==> src/rtl/uart_tx.sv <==
// UART transmitter: one-word holding buffer feeding a start/data/stop serialiser.
// Every bit is held for DIVISOR clocks, and a buffered word follows the previous frame with no idle gap.
module uart_tx #(
  parameter int unsigned WIDTH     = 8,
  parameter int unsigned DIVISOR   = 86,
  parameter int unsigned STOP_BITS = 1
) (
  input  logic             clk,
  input  logic             i_reset,
  input  logic [WIDTH-1:0] i_data,
  input  logic             i_data_valid,
  output logic             o_ready,
  output logic             o_tx,
  output logic             o_busy
);

  localparam int unsigned CntW = $clog2(DIVISOR);
  localparam int unsigned IdxW = (WIDTH > 1) ? $clog2(WIDTH) : 1;
  localparam logic [CntW-1:0] CntMax   = CntW'(DIVISOR - 1);
  localparam logic [IdxW-1:0] DataLast = IdxW'(WIDTH - 1);
  localparam logic [IdxW-1:0] StopLast = IdxW'(STOP_BITS - 1);

  typedef enum logic [1:0] {StIdle, StStart, StData, StStop} state_e;

  state_e           state_q;
  logic [CntW-1:0]  cnt_q;
  logic [IdxW-1:0]  idx_q;
  logic [WIDTH-1:0] shift_q;
  logic [WIDTH-1:0] buf_q;
  logic             buf_full_q;
  logic             ready_q;
  logic             tx_q;
  logic             busy_q;

  logic             accept;
  logic             bit_end;
  logic             frame_end;
  logic             load;
  logic [WIDTH-1:0] shift_nx;

  always_comb begin
    accept    = i_data_valid & ready_q;
    bit_end   = (cnt_q == CntMax);
    frame_end = (state_q == StStop) & bit_end & (idx_q == StopLast);
    // The buffer moves into the shift register when idle, or on the last stop cycle.
    load      = buf_full_q & ((state_q == StIdle) | frame_end);
    shift_nx  = shift_q >> 1;
  end

  always_ff @(posedge clk) begin
    if (i_reset) begin
      state_q    <= StIdle;
      cnt_q      <= '0;
      idx_q      <= '0;
      shift_q    <= '0;
      buf_q      <= '0;
      buf_full_q <= 1'b0;
      ready_q    <= 1'b0;
      tx_q       <= 1'b1;
      busy_q     <= 1'b0;
    end else begin
      if (load) begin
        shift_q    <= buf_q;
        buf_full_q <= 1'b0;
      end else if (accept) begin
        buf_q      <= i_data;
        buf_full_q <= 1'b1;
      end
      ready_q <= load | (~buf_full_q & ~accept);

      unique case (state_q)
        StIdle: begin
          cnt_q <= '0;
          idx_q <= '0;
          if (load) begin
            state_q <= StStart;
            tx_q    <= 1'b0;
            busy_q  <= 1'b1;
          end
        end
        StStart: begin
          if (bit_end) begin
            cnt_q   <= '0;
            idx_q   <= '0;
            state_q <= StData;
            tx_q    <= shift_q[0];
          end else begin
            cnt_q <= cnt_q + 1'b1;
          end
        end
        StData: begin
          if (bit_end) begin
            cnt_q   <= '0;
            shift_q <= shift_nx;
            if (idx_q == DataLast) begin
              idx_q   <= '0;
              state_q <= StStop;
              tx_q    <= 1'b1;
            end else begin
              idx_q <= idx_q + 1'b1;
              tx_q  <= shift_nx[0];
            end
          end else begin
            cnt_q <= cnt_q + 1'b1;
          end
        end
        StStop: begin
          if (bit_end) begin
            cnt_q <= '0;
            if (idx_q == StopLast) begin
              idx_q <= '0;
              if (load) begin
                state_q <= StStart;
                tx_q    <= 1'b0;
              end else begin
                state_q <= StIdle;
                tx_q    <= 1'b1;
                busy_q  <= 1'b0;
              end
            end else begin
              idx_q <= idx_q + 1'b1;
            end
          end else begin
            cnt_q <= cnt_q + 1'b1;
          end
        end
        default: begin
          state_q <= StIdle;
          tx_q    <= 1'b1;
          busy_q  <= 1'b0;
        end
      endcase
    end
  end

  assign o_ready = ready_q;
  assign o_tx    = tx_q;
  assign o_busy  = busy_q;

endmodule

==> config.mk <==
export PLATFORM = ihp-sg13g2
export DESIGN_NAME = uart_tx
export DESIGN_NICKNAME = d
export VERILOG_FILES = /design/src/rtl/uart_tx.sv
export SDC_FILE = /design/constraint.sdc
export NUM_CORES = 1
export LEC_CHECK = 0
export ABC_CLOCK_PERIOD_IN_PS = 2600
export BUFFER_PORTS_ARGS = -buffer_cell sg13g2_buf_2
export CORE_ASPECT_RATIO = 0.75
export CORE_MARGIN = 20
export CORE_UTILIZATION = 50
export DETAILED_ROUTE_END_ITERATION = 10
export GPL_TIMING_DRIVEN = 0
export PLACE_DENSITY = 0.71
export SYNTH_ARGS = -nofsm -noshare
export SYNTH_HDL_FRONTEND = slang
export SYNTH_SLANG_ARGS = --single-unit
==> constraint.sdc <==
create_clock -name clk -period 2.6 [get_ports clk]
set_input_delay 0.39 -clock clk [delete_from_list [all_inputs] [get_ports clk]]
set_output_delay 0.39 -clock clk [all_outputs]
set_load 0.01 [all_outputs]
== Word-level counts from Yosys, hierarchy flattened ==
Index checks and enable logic that the tools add are counted.

* Flip-flop bits (word level): 32
* Input port bits: 11
* Output and inout port bits: 3
* Word-level logic and storage cells: 75

* Add/subtract/negate cells: 2
* Eq/ne operators: 12
* Muxes and demuxes: 32
* Bitwise logic cells: 10
* Reduce and logical (&&, ||, !) cells: 10

{| class="wikitable"
|+ Operator list
! cell !! count
|-
| two-way mux 8 bit || 3
|-
| two-way mux 3 bit || 5
|-
| case mux 7 bit (2 select lines) || 1
|-
| two-way mux 1 bit || 12
|-
| two-way mux 2 bit || 6
|-
| inequality test 2 bit, second input constant || 6
|-
| case mux 3 bit (4 select lines) || 1
|-
| AND reduction 5 bit || 2
|-
| case mux 2 bit (4 select lines) || 1
|-
| adder 7 x 1 -> 7 bit, second input constant || 1
|-
| equality test 7 bit, second input constant || 1
|-
| two-way mux 7 bit || 1
|-
| AND reduction 6 bit || 1
|-
| AND 1 bit || 5
|-
| equality test 2 bit, second input constant || 2
|-
| case mux 1 bit (4 select lines) || 1
|-
| adder 3 x 1 -> 3 bit, second input constant || 1
|-
| equality test 3 bit, second input constant || 1
|-
| zero test 3 bit || 1
|-
| inverter 1 bit || 3
|-
| AND reduction 3 bit || 1
|-
| OR reduction 3 bit || 1
|-
| equality test 2 x 1 -> 1 bit, second input constant || 1
|-
| zero test 2 bit || 1
|-
| 6 further kinds || 7
|}

== Logic depth before layout (Yosys ltp) ==
Gate-level depths: netlist of run 1.

* Depth in word-level cells: 9
* Depth in mapped cells: 8
* Gate-level depth less buffers: 5

== Worst setup path before layout of run 1 ==
OpenSTA, ideal clock, no wires.

* Path kind: flip-flop to flip-flop
* Start point: register cnt_q[5]
* End point: register shift_q[1]
* Data arrival time: 930 ps
* Data required time: 2,460 ps
* Path slack: 1,530 ps
* Stages on the path, launching flop included: 7
* Buffers on the path: 1
* Path through: dfrbpq_1 -> nand2b_1 -> or4_1 -> buf_4 -> nor2_2 -> a21oi_1 -> a221oi_1

* Cells in the longest elaborated chain, start to end: 8

{| class="wikitable"
|+ RTL lines
! element !! line !! RTL
|-
| from (decl) || 26 || <nowiki>logic [CntW-1:0] cnt_q;</nowiki>
|-
| from (signal assigned) || 88 || <nowiki>cnt_q <= cnt_q + 1'b1;</nowiki>
|-
| from (signal assigned) || 104 || <nowiki>cnt_q <= cnt_q + 1'b1;</nowiki>
|-
| from (signal assigned) || 124 || <nowiki>cnt_q <= cnt_q + 1'b1;</nowiki>
|-
| equality test 7 bit (*) || 43 || <nowiki>bit_end = (cnt_q == CntMax);</nowiki>
|-
| AND 1 bit (2 in series) || 44 || <nowiki>frame_end = (state_q == StStop) & bit_end & (idx_q == StopLast);</nowiki>
|-
| OR 1 bit || 46 || <nowiki>load = buf_full_q & ((state_q == StIdle) | frame_end);</nowiki>
|-
| AND 1 bit || 46 ||
|-
| two-way mux 8 bit || 62 || <nowiki>if (load) begin</nowiki>
|-
| two-way mux 8 bit || 92 || <nowiki>if (bit_end) begin</nowiki>
|-
| two-way mux 8 bit (*) || 71 || <nowiki>unique case (state_q)</nowiki>
|-
| to (signal assigned) || 63 || <nowiki>shift_q <= buf_q;</nowiki>
|-
| to (signal assigned) || 94 || <nowiki>shift_q <= shift_nx;</nowiki>
|-
| to (decl) || 28 || <nowiki>logic [WIDTH-1:0] shift_q;</nowiki>
|}

Every way passes the cells marked *; elsewhere a longest branch is shown, timed or not.
A chain may end at the register's enable or synchronous reset.

== Worst setup path in the final report of run 1 ==
* Start point: register state_q[1]
* End point: register buf_q[6]

* Cells in the longest elaborated chain, start to end: 7
* Elaborated cells on any way between the ends: 8

{| class="wikitable"
|+ RTL lines
! element !! line !! RTL
|-
| from (decl) || 25 || <nowiki>state_e state_q;</nowiki>
|-
| from (signal assigned) || 52 || <nowiki>state_q <= StIdle;</nowiki>
|-
| from (signal assigned) || 76 || <nowiki>state_q <= StStart;</nowiki>
|-
| from (signal assigned) || 85 || <nowiki>state_q <= StData;</nowiki>
|-
| equality test 2 bit || 44 ||
|-
| AND 1 bit (2 in series) || 44 ||
|-
| OR 1 bit (*) || 46 ||
|-
| AND 1 bit (*) || 46 ||
|-
| inverter 1 bit (no source line) (*) || - ||
|-
| AND reduction 2 bit (no source line) (*) || - ||
|-
| to (signal assigned) || 66 || <nowiki>buf_q <= i_data;</nowiki>
|-
| to (decl) || 29 || <nowiki>logic [WIDTH-1:0] buf_q;</nowiki>
|}

Marks and branches as above.

==> flow_summary.rst, run 1 <==
.. list-table::
   :header-rows: 1

   * - Metric
     - Value
   * - Post-layout minimum cycle time
     - 1.48 ns
   * - Max-fanout violation count
     - 0
   * - Wire length on Metal2
     - 2730 µm
   * - Switching power share of the total
     - 16.5%
   * - Critical Path Source Type
     - flop
   * - Metal4 wire len
     - 177 µm
   * - Synth-to-Final Area Change
     - 17.3%
   * - DP Area
     - 0.00345 mm²
   * - Clock Skews
     - 0.0124 ns
   * - Post-DRT Antenna Nets
     - 0
   * - Max cap viols
     - 0
   * - Post-synthesis xor/xnor area fraction
     - 2.38%
   * - Highest cell delay on the worst timing path
     - 0.21 ns
   * - Synth Cell Area
     - 0.00305 mm²
   * - Dominant synthesized flop cell
     - dfrbpq_1
   * - Crit path max-delay cell type
     - nor4_2
   * - Post-detailed-route via-to-cell ratio
     - 5.88
   * - Post-detailed-placement half-perimeter wirelength
     - 4290 µm
   * - Status
     - finished clean
   * - Fillers
     - 314
   * - Warnings, synthesis
     - 1
   * - Starting density of the core
     - 52.9%
   * - Cell count after synthesis
     - 191
   * - Slew at the pin closest to its max-slew limit
     - 0.370 ns
   * - Sequential fraction of design power
     - 68.9%
   * - Combinational fraction of design power
     - 7.4%
   * - Maximum buffer depth of the clock tree
     - 2
   * - Number of I/O port buffers
     - 12
   * - Synth area leaders
     - dfrbpq_1 (51%), a21oi_1 (7.7%), nor2_1 (6.2%), nand2_1 (4.0%), a221oi_1 (3.8%)
   * - Initial detailed-routing violation count
     - 128
   * - Tightest Hold Check Type
     - flop to flop
   * - Total Die Area
     - 0.0140 mm²
   * - Worst-case register-to-register setup slack
     - 1.12 ns
   * - Floorplan die height
     - 108 µm
   * - Routed wirelength normalized by instance count
     - 21.7 µm
   * - Setup repair after global routing missed its margin
     - no
   * - TNS Setup
     - 0 ns
   * - Pint
     - 851 µW
   * - Clock tree from TritonCTS
     - built
   * - Complex-gate fraction of the synthesized area
     - 14.8%
   * - Fraction of final layout cells with drive strength greater than 1
     - 12.7%
   * - Largest family of logic cells by synthesized area
     - simple AND/OR/NAND/NOR gates
   * - Total of flip-flops plus latches after synthesis
     - 32
   * - Number of ports placed on the die boundary
     - 14
   * - Detailed-route DRC error count
     - 0
   * - Relative max-transition margin
     - 85.2%
   * - Data arrival time of the critical path
     - 1.57 ns
   * - CTS clock-pin slew for the worst setup and hold paths
     - 0.04 ns
   * - Std-Cell Rows
     - 17
   * - Required time at the endpoint of the critical path
     - 2.69 ns
   * - Worst-path maximum fanout
     - 8
   * - Max VDD drop
     - 0.00197 V
   * - Relative contribution of the clock network to total power
     - 23.6%
   * - Total power per unit cell area
     - 284 mW/mm²
   * - Portion of netlist area occupied by mux cells
     - 0.594%
   * - Die extent in x
     - 130 µm
   * - Sequential standard cell area
     - 0.00157 mm²
   * - Maximum number of pins on one net before global-route repair
     - 9
   * - Total via count after detailed routing
     - 1,482
   * - Total wirelength of the detailed-routed design
     - 5470 µm
   * - Source-to-sink clock delay at the later pin of the worst-skew pair
     - 0.23 ns
   * - Dominant cell by count in the synthesized netlist
     - dfrbpq_1
   * - Critical Path, Cell by Cell
     - buf_2, buf_1, nand2_1, nor4_2, a221oi_1, buf_4, buf_4, buf_1, nand2b_1, a21oi_1
   * - Maximum clock frequency
     - 676 MHz
   * - Total CTS buffers
     - 9
   * - Via count of the first global-routing pass
     - 1,524
   * - Post-CTS setup buffer count
     - 0
   * - Total congestion overflow after global routing
     - 0
   * - Max-slew violation count
     - 0
   * - Multi-input combinational cell area
     - 0.00132 mm²
   * - Depth of the CTS H-tree
     - 3
   * - CTS sink cnt
     - 32
   * - Metal3 routed WL
     - 2550 µm
   * - Share of Yosys cell area claimed by the top area cell type
     - 51.3%
   * - Count of hold buffers inserted by post-cts repair
     - 0
   * - Post-synth top cells
     - dfrbpq_1 (32), a21oi_1 (26), nor2_1 (26)
   * - Count of inserted antenna diode cells
     - 0
   * - Routability Congestion
     - 0.492
   * - Switch Pwr
     - 168 µW
   * - Final worst path period share
     - 56.9%
   * - Post-synthesis area per instance
     - 16.0 µm²
   * - Simple-gate share of the synthesized area
     - 25.5%
   * - CORE AREA
     - 0.00577 mm²
   * - Tot GR Track Use
     - 5.79%
   * - Post-cts resize count
     - 0
   * - Tapcell count
     - 0
   * - Initial antenna violation count
     - 0
   * - Worst Setup End Kind
     - flop
   * - Synth unique cells
     - 29
   * - First-pass GRT wire length
     - 8920 µm
   * - Critical path type
     - flop to flop
   * - Library cell occupying the most area in the post-synthesis netlist
     - dfrbpq_1
   * - Sequential area share after synthesis
     - 51.3%
   * - Number of hold violations in the final report
     - 0
   * - Fin nets
     - 265
   * - Final Setup Violations
     - 0
   * - Clock root buffer
     - buf_4
   * - Post-Layout Inst Area
     - 0.00358 mm²
   * - Leakage power summed over all cells
     - 149 nW
   * - Number of iterations in the first detailed-routing pass
     - 5
power groups by stage:
stage                     combinational, mW  sequential [mW]  clock (mW)
final                                0.0759            0.702       0.241
after detailed placement             0.0745            0.710           0
after floorplan                      0.0504            0.707           0
after CTS                            0.0748            0.702       0.245
after global placement               0.0694            0.709           0
after global routing                 0.0842            0.703       0.265
per-layer routing:
metal   global-route usage, %  part of all wire (%)  vias up
Metal5                      0                  0.22        -
Metal4                      0                   3.2        2
Metal2                   14.7                    50      664
Metal3                   9.37                    47       39
Metal1                      -                     -      777
cells in the final DEF (no fill, tap or decap), types with 7 or more instances in the layout:
cell type / netlist / final
a221oi_1: 8 / 8
a21oi_1: 26 / 26
nand2b_1: 12 / 12
buf_4: 3 / 12
o21ai_1: 7 / 7
buf_1: 4 / 13
buf_2: 4 / 16
nor2_1: 26 / 26
dfrbpq_1: 32 / 32
tiehi: 1 / 32
inv_1: 9 / 9
nor3_1: 9 / 9
nand2_1: 17 / 17
layout make-up:
type                            instances  share of cell area (%)
Buffer                                 11                    3.04
Inverter                                9                    1.37
Timing Repair Buffer                   21                    4.86
Multi-Input combinational cell        138                    36.9
Tie cell                               32                    6.48
Sequential cell                        32                    43.7
Clock buffer                            9                    3.65
critical path, delay by kind of cell, from the launching register on:
| family | cells | cell delay, ns |
|---|---|---|
| DFF | 1 | 0.17 |
| and+or+nand+nor | 3 | 0.43 |
| AOI/OAI and AO/OA | 2 | 0.20 |
| buffers and inverters | 5 | 0.55 |
logic make-up (layout without fill, tap and decap cells):
kind of cell	count (synthesis)	after routing
multiplexers	1	1
buffers and inverters	20	50
XOR/XNOR	5	5
flip-flops	32	32
AO/OA/AOI/OAI	44	44
other	1	32
AND/OR/NAND/NOR	88	88
flip-flops by register name, summed over array words and instances, names as in the netlist:
register,count
cnt_q,7
o_ready,1
idx_q,3
buf_q,8
shift_q,8
buf_full_q,1
state_q,2
o_tx,1
o_busy,1
per-stage QoR:
step	setup slack, ns	hold WS (ns)	power (mW)	instances	util, %
after floorplan	1.53	0.280	0.758	222	-
after global placement	1.38	0.292	0.778	234	58.7
after detailed placement	1.15	0.298	0.784	243	59.9
after CTS	1.13	0.311	1.02	252	62.1
after global routing	0.979	0.318	1.05	252	62.1
final	1.12	0.309	1.02	252	62.1
worst paths after layout:
path,from,endpoint,depth (start not counted)
worst max-delay path,state_q[1],buf_q[6],10
worst min register to register,buf_q[2],buf_q[2],2
worst max register to register,state_q[1],buf_q[6],10
worst min-delay path,buf_q[2],buf_q[2],2
(Power assumes the default switching activity.)
==> run 2, diff against run 1 <==
--- a/config.mk
+++ b/config.mk
@@ -5,14 +5,14 @@
 export SDC_FILE = /design/constraint.sdc
 export NUM_CORES = 1
 export LEC_CHECK = 0
-export ABC_CLOCK_PERIOD_IN_PS = 2600
+export ABC_CLOCK_PERIOD_IN_PS = 1250
 export BUFFER_PORTS_ARGS = -buffer_cell sg13g2_buf_2
 export CORE_ASPECT_RATIO = 0.75
 export CORE_MARGIN = 20
 export CORE_UTILIZATION = 50
 export DETAILED_ROUTE_END_ITERATION = 10
 export GPL_TIMING_DRIVEN = 0
-export PLACE_DENSITY = 0.71
+export PLACE_DENSITY = 0.74
 export SYNTH_ARGS = -nofsm -noshare
 export SYNTH_HDL_FRONTEND = slang
 export SYNTH_SLANG_ARGS = --single-unit
==> constraint.sdc (replaced) <==
create_clock -name clk -period 1.25 [get_ports clk]
set_input_delay 0.1875 -clock clk [delete_from_list [all_inputs] [get_ports clk]]
set_output_delay 0.1875 -clock clk [all_outputs]
set_load 0.01 [all_outputs]
==> run 2 against run 1 <==
- clock power increased by 110%
- final cell count is 4.0% higher
- register-to-register slack got worse by 1.1 ns
- highest routed layer is now Metal4
- hold slack lost 0.17 ns
- power up 110%
- critical path depth fell by 4
- via count up 1.3%
- setup slack worse by 1.1 ns
==> flow_summary.rst, run 2 (same netlist as run 1, synthesis figures left out) <==
.. list-table::
   :header-rows: 1

   * - Metric
     - Value
   * - Power, Total
     - 2.13 mW (+110%)
   * - Fin nets
     - 275 (+3.8%)
   * - Switching power share of the total
     - 16.3% (-0.17 points)
   * - Die extent in x
     - 130 µm (unchanged)
   * - Post-detailed-route via-to-cell ratio
     - 5.73 (-2.5%)
   * - Maximum number of pins on one net before global-route repair
     - 9 (unchanged)
   * - Total CTS buffers
     - 9 (unchanged)
   * - Relative max-transition margin
     - 91.3% (+6.1 points)
   * - Total wirelength of the detailed-routed design
     - 5360 µm (-2.0%)
   * - First-pass GRT wire length
     - 8580 µm (-3.9%)
   * - Initial antenna violation count
     - 0 (unchanged)
   * - Source-to-sink clock delay at the later pin of the worst-skew pair
     - 0.22 ns (about the same)
   * - Critical Path Source Type
     - flop
   * - Tapcell count
     - 0 (unchanged)
   * - Required time at the endpoint of the critical path
     - 1.32 ns (-1.37 ns)
   * - Depth of the CTS H-tree
     - 3 (unchanged)
   * - Number of hold violations in the final report
     - 0 (unchanged)
   * - Post-detailed-placement half-perimeter wirelength
     - 3850 µm (-10%)
   * - Final worst path period share
     - 97.6% (+41 points)
   * - Final design utilization
     - 65.5% (+3.3 points)
   * - Worst-path maximum fanout
     - 7 (-1)
   * - Max VDD drop
     - 0.0119 V (+500%)
   * - Registers with the highest flip-flop counts
     - buf_q (8), shift_q (8), cnt_q (7)
   * - Total congestion overflow after global routing
     - 0 (unchanged)
   * - Detailed-route DRC error count
     - 0 (unchanged)
   * - Worst Setup End Kind
     - flop
   * - Floorplan die height
     - 108 µm (unchanged)
   * - Std-Cell Rows
     - 17 (unchanged)
   * - Clock Skews
     - 0.00667 ns (-0.00577 ns)
   * - Switch Pwr
     - 347 µW (+110%)
   * - Max-fanout violation count
     - 0 (unchanged)
   * - Count of hold buffers inserted by post-cts repair
     - 0 (unchanged)
   * - Data arrival time of the critical path
     - 1.29 ns (-0.28 ns)
   * - Max-slew violation count
     - 0 (unchanged)
   * - Via count of the first global-routing pass
     - 1,540 (+1.0%)
   * - Routability Congestion
     - 0.491 (-0.33%)
   * - Most common cell after layout, fill and taps aside
     - tiehi
   * - CTS clock-pin slew for the worst setup and hold paths
     - 0.04 ns (about the same)
   * - Post-layout minimum cycle time
     - 1.22 ns (-0.259 ns)
   * - Combinational fraction of design power
     - 8.0% (+0.6 points)
   * - Total power per unit cell area
     - 564 mW/mm² (+98%)
   * - Post-DRT Antenna Nets
     - 0 (unchanged)
   * - Setup repair after global routing missed its margin
     - yes
   * - Total Die Area
     - 0.0140 mm² (unchanged)
   * - Synth-to-Final Area Change
     - 23.6%
   * - Tot GR Track Use
     - 5.55% (-0.24 points)
   * - Number of ports placed on the die boundary
     - 14 (unchanged)
   * - Starting density of the core
     - 52.9% (unchanged)
   * - Leakage power summed over all cells
     - 137 nW (-8.0%)
   * - Tightest Hold Check Type
     - input port to flop
   * - TNS Setup
     - 0 ns (unchanged)
   * - Final Setup Violations
     - 0 (unchanged)
   * - Relative contribution of the clock network to total power
     - 23.3% (-0.3 points)
   * - CORE AREA
     - 0.00577 mm² (unchanged)
   * - Total via count after detailed routing
     - 1,502 (+1.3%)
   * - Slew at the pin closest to its max-slew limit
     - 0.218 ns (-0.153 ns)
   * - Critical path type
     - flop to flop
   * - Fillers
     - 317 (+0.96%)
   * - Worst-case register-to-register setup slack
     - 0.03 ns (-1.09 ns)
   * - CTS sink cnt
     - 32 (unchanged)
   * - Maximum buffer depth of the clock tree
     - 2 (unchanged)
   * - Status
     - finished clean
   * - Most frequent cells in the layout
     - tiehi (32), nor2_1 (25), dfrbpq_1 (25)
   * - Initial detailed-routing violation count
     - 98 (-23%)
   * - Number of iterations in the first detailed-routing pass
     - 4 (-1)
   * - Routed wirelength normalized by instance count
     - 20.5 µm (-5.8%)
   * - Number of I/O port buffers
     - 12 (unchanged)
   * - Count of inserted antenna diode cells
     - 0 (unchanged)
   * - Clock root buffer
     - buf_4
   * - Maximum clock frequency
     - 820 MHz (+21%)
   * - Sequential fraction of design power
     - 68.7% (-0.2 points)
   * - Pint
     - 1.78 mW (+110%)
   * - Max cap viols
     - 0 (unchanged)
   * - Fraction of final layout cells with drive strength greater than 1
     - 20.2% (+7.5 points)
   * - Clock tree from TritonCTS
     - built
[run 2: critical path, cell delays in order (launching register included)]
cell and delay, ns:
dfrbpq_2 0.19, nand2b_2 0.12, or4_1 0.22, buf_4 0.10, nor2_2 0.16, a21oi_1 0.11, a221oi_1 0.16
[run 2: timing repair]
action                                  in CTS  in global routing
endpoints found under the setup margin      19                 30
setup buffers                                4                  9
pin swaps                                    4                  8
resized for setup                           11                 20
[run 2: final timing paths]
path / start / to / cells after the start
max: cnt_q[5] / shift_q[5] / 6
min: i_data[5] / buf_q[5] / 3
max reg2reg: cnt_q[5] / shift_q[5] / 6
min reg2reg: cnt_q[0] / cnt_q[0] / 1
[run 2: routing by layer]
metal	wire length, µm	vias to the layer above	track usage, %
Metal5	0	-	0
Metal4	123	0	0
Metal1	-	797	-
Metal2	2490	683	12.7
Metal3	2740	22	9.92
[run 2: power by group through the flow]
stage / logic [mW] / clock network, mW / registers, mW
after floorplan: 0.105 / 0 / 1.47
after global placement: 0.145 / 0 / 1.48
after detailed placement: 0.152 / 0 / 1.48
after CTS: 0.158 / 0.509 / 1.46
after global routing: 0.187 / 0.548 / 1.46
final: 0.170 / 0.495 / 1.46
[run 2: through the flow]
stage / cells / area [µm²] / worst slack (ns) / hold slack [ns]
global route: 262 / 3780 / -0.0404 / 0.116
floorplan: 222 / 3280 / 0.180 / 0.280
finish: 262 / 3780 / 0.0299 / 0.134
detailed placement: 243 / 3450 / -0.221 / 0.296
global placement: 234 / 3390 / 0.00825 / 0.295
CTS: 256 / 3670 / 0.00160 / 0.123
[run 2: area by class of cell]
class	instances	area [µm²]	area share, %
Multi-Input combinational cell	138	1380	36.5
Tie cell	32	232	6.15
Timing Repair Buffer	34	330	8.75
Buffer	8	76.2	2.02
Sequential cell	32	1580	41.9
Clock buffer	9	131	3.46
Inverter	9	49.0	1.30
==> run 3, diff against run 2 <==
--- a/config.mk
+++ b/config.mk
@@ -7,10 +7,10 @@
 export LEC_CHECK = 0
 export ABC_CLOCK_PERIOD_IN_PS = 1250
 export BUFFER_PORTS_ARGS = -buffer_cell sg13g2_buf_2
-export CORE_ASPECT_RATIO = 0.75
 export CORE_MARGIN = 20
 export CORE_UTILIZATION = 50
 export DETAILED_ROUTE_END_ITERATION = 10
+export GPL_ROUTABILITY_DRIVEN = 0
 export GPL_TIMING_DRIVEN = 0
 export PLACE_DENSITY = 0.74
 export SYNTH_ARGS = -nofsm -noshare
==> run 3 against run 2 <==
- register-to-register slack about the same
- flip-flop and latch count unchanged
- wire length increased by 4.1%
- critical path type unchanged
- largest cell class unchanged
==> flow_summary.rst, run 3 (same netlist as run 1, synthesis figures left out) <==
.. list-table::
   :header-rows: 1

   * - Metric
     - Value
   * - Switch Pwr
     - 340 µW (-2.0%)
   * - Count of inserted antenna diode cells
     - 0 (unchanged)
   * - Via count of the first global-routing pass
     - 1,480 (-3.9%)
   * - Total congestion overflow after global routing
     - 0 (unchanged)
   * - Total via count after detailed routing
     - 1,525 (+1.5%)
   * - Critical R2R Capture
     - buf_q[7]
   * - Post-route worst hold slack
     - 0.130 ns (-0.00397 ns)
   * - CTS sink cnt
     - 32 (unchanged)
   * - Most frequent cells in the layout
     - tiehi (32), buf_1 (29), nor2_1 (26)
   * - Post-DRT Antenna Nets
     - 0 (unchanged)
   * - Number of iterations in the first detailed-routing pass
     - 4 (unchanged)
   * - Fin cells
     - 275 (+5.0%)
   * - Total CTS buffers
     - 9 (unchanged)
   * - Relative max-transition margin
     - 90.6% (-0.74 points)
   * - Origin of the worst min-delay path
     - i_reset
   * - Detailed-route DRC error count
     - 0 (unchanged)
   * - Setup repair after global routing missed its margin
     - yes
   * - Relative contribution of the clock network to total power
     - 22.8% (-0.5 points)
   * - Pint
     - 1.79 mW (+0.71%)
   * - Initial antenna violation count
     - 0 (unchanged)
   * - Slew at the pin closest to its max-slew limit
     - 0.236 ns (+0.0184 ns)
   * - Initial detailed-routing violation count
     - 116 (+18%)
   * - Sequential fraction of design power
     - 68.5% (-0.2 points)
   * - Floorplan die height
     - 118 µm (+9.7%)
   * - Tot GR Track Use
     - 5.77% (+0.22 points)
   * - Synth-to-Final Area Change
     - 29.5%
   * - Routed wirelength normalized by instance count
     - 20.3 µm (-0.85%)
   * - Fraction of final layout cells with drive strength greater than 1
     - 21.8% (+1.6 points)
   * - Count of hold buffers inserted by post-cts repair
     - 0 (unchanged)
   * - Cell total after placement
     - 243 (unchanged)
   * - Worst setup timing slack at the placement stage
     - -0.208 ns (+0.0130 ns)
   * - Fin nets
     - 288 (+4.7%)
   * - Worst Hold Depth
     - 2 (-1)
   * - CTS clock-pin slew for the worst setup and hold paths
     - 0.04 ns (about the same)
   * - Required time at the endpoint of the critical path
     - 1.34 ns (+0.02 ns)
   * - Critical path type
     - flop to flop
   * - Max VDD drop
     - 0.00686 V (-42%)
   * - Number of hold violations in the final report
     - 0 (unchanged)
   * - Source-to-sink clock delay at the later pin of the worst-skew pair
     - 0.22 ns (about the same)
   * - Maximum number of pins on one net before global-route repair
     - 9 (unchanged)
   * - Max cap viols
     - 0 (unchanged)
   * - Leakage power summed over all cells
     - 120 nW (-13%)
   * - Starting density of the core
     - 54.7% (+1.7 points)
   * - Power, Total
     - 2.13 mW (+0.26%)
   * - Total wirelength of the detailed-routed design
     - 5580 µm (+4.1%)
   * - Switching power share of the total
     - 15.9% (-0.37 points)
   * - Number of I/O port buffers
     - 12 (unchanged)
   * - Clock Skews
     - 0.00648 ns (-0.000188 ns)
   * - Final Setup Violations
     - 0 (unchanged)
   * - Maximum clock frequency
     - 819 MHz (about the same)
   * - Post-detailed-route via-to-cell ratio
     - 5.55 (-3.3%)
   * - Clock root buffer
     - buf_4
   * - Number of cells traversed by the worst register-to-register path
     - 8 (+2)
   * - Worst Setup End Kind
     - flop
   * - Final design utilization
     - 70.8% (+5.4 points)
   * - Tapcell count
     - 0 (unchanged)
   * - Worst-path maximum fanout
     - 8 (+1)
   * - Number of ports placed on the die boundary
     - 14 (unchanged)
   * - Fillers
     - 281 (-11%)
   * - Status
     - finished clean
   * - Hold-critical path endpoint
     - shift_q[0]
   * - Critical Path Source Type
     - flop
   * - Combinational fraction of design power
     - 8.7% (+0.7 points)
   * - Worst-case register-to-register setup slack
     - 0.03 ns (about the same)
   * - Registers with the highest flip-flop counts
     - buf_q (8), shift_q (8), cnt_q (7)
   * - Final worst path period share
     - 97.7% (about the same)
   * - Max-slew violation count
     - 0 (unchanged)
   * - Most common cell after layout, fill and taps aside
     - tiehi
   * - Final worst slack
     - 0.0292 ns (-0.000734 ns)
   * - Post-detailed-placement half-perimeter wirelength
     - 4010 µm (+4.1%)
   * - Total power per unit cell area
     - 539 mW/mm² (-4.3%)
   * - Depth of the CTS H-tree
     - 3 (unchanged)
   * - Tightest Hold Check Type
     - input port to flop
   * - Max-fanout violation count
     - 0 (unchanged)
   * - Data arrival time of the critical path
     - 1.31 ns (+0.02 ns)
   * - Std-Cell Rows
     - 19 (+2)
   * - Maximum buffer depth of the clock tree
     - 2 (unchanged)
   * - Clock tree from TritonCTS
     - built
   * - First-pass GRT wire length
     - 8840 µm (+3.1%)
   * - Die extent in x
     - 118 µm (-9.3%)
   * - CORE AREA
     - 0.00558 mm² (-3.2%)
   * - Total Die Area
     - 0.0140 mm² (-0.46%)
   * - Reg2reg start
     - cnt_q[1]
   * - Post-layout minimum cycle time
     - 1.22 ns (+0.000734 ns)
## run 3: changes by cell type in the layout (fill, tap and decap cells not counted), sizes merged
cell,before,now
buf,51,64
## run 3: cell type report
type	instances	area (µm²)	area share (%)
flip-flops and latches	32	1580	40.0
tie cells	32	232	5.87
inverters	9	49.0	1.24
repair buffers	45	439	11.1
clock buffers	9	131	3.30
multi-input cells	138	1410	35.6
plain buffers	10	118	2.98
## run 3: worst max-delay path by stage
stage                             to  slack (ns)  cells after the start       start
after CTS                   buf_q[7]       0.002                      8    idx_q[1]
final                       buf_q[7]        0.03                      8    cnt_q[1]
after floorplan           shift_q[1]        0.18                      6    cnt_q[5]
after global routing        buf_q[7]       -0.04                      8    cnt_q[1]
after detailed placement  shift_q[7]       -0.21                      9  state_q[1]
after global placement      buf_q[6]        0.02                      7    cnt_q[5]
## run 3: worst max-delay path, cell delays in order (launching register included)
cell	delay, ns
dfrbpq_2	0.19
nand2b_2	0.16
nor4_2	0.23
a221oi_1	0.13
buf_4	0.11
buf_8	0.07
buf_16	0.07
nand2b_1	0.09
a21oi_2	0.06
## run 3: power groups by stage
stage / Combinational (mW) / Sequential, mW / Clock, mW
finish: 0.185 / 1.46 / 0.486
CTS: 0.161 / 1.46 / 0.501
global route: 0.205 / 1.46 / 0.540
floorplan: 0.105 / 1.47 / 0
detailed placement: 0.152 / 1.48 / 0
global placement: 0.145 / 1.47 / 0
## run 3: per-stage QoR
step                TNS [ns]  area (µm²)
finish                     0        3960
CTS                        0        3700
detailed placement     -2.79        3450
global route          -0.201        3960
floorplan                  0        3280
global placement           0        3390
## run 3: repair_timing
action / in CTS / in global routing
setup endpoints to repair: 20 / 29
pin swaps: 5 / 10
gates resized for setup: 12 / 26
setup buffers: 8 / 16
## run 3: per-layer routing
metal | share of wire [%] | routed length [µm] | track usage (%)
Metal2 | 50 | 2810 | 14.3
Metal4 | 3.3 | 182 | 0
Metal3 | 46 | 2580 | 9.41
Metal5 | 0 | 0 | 0
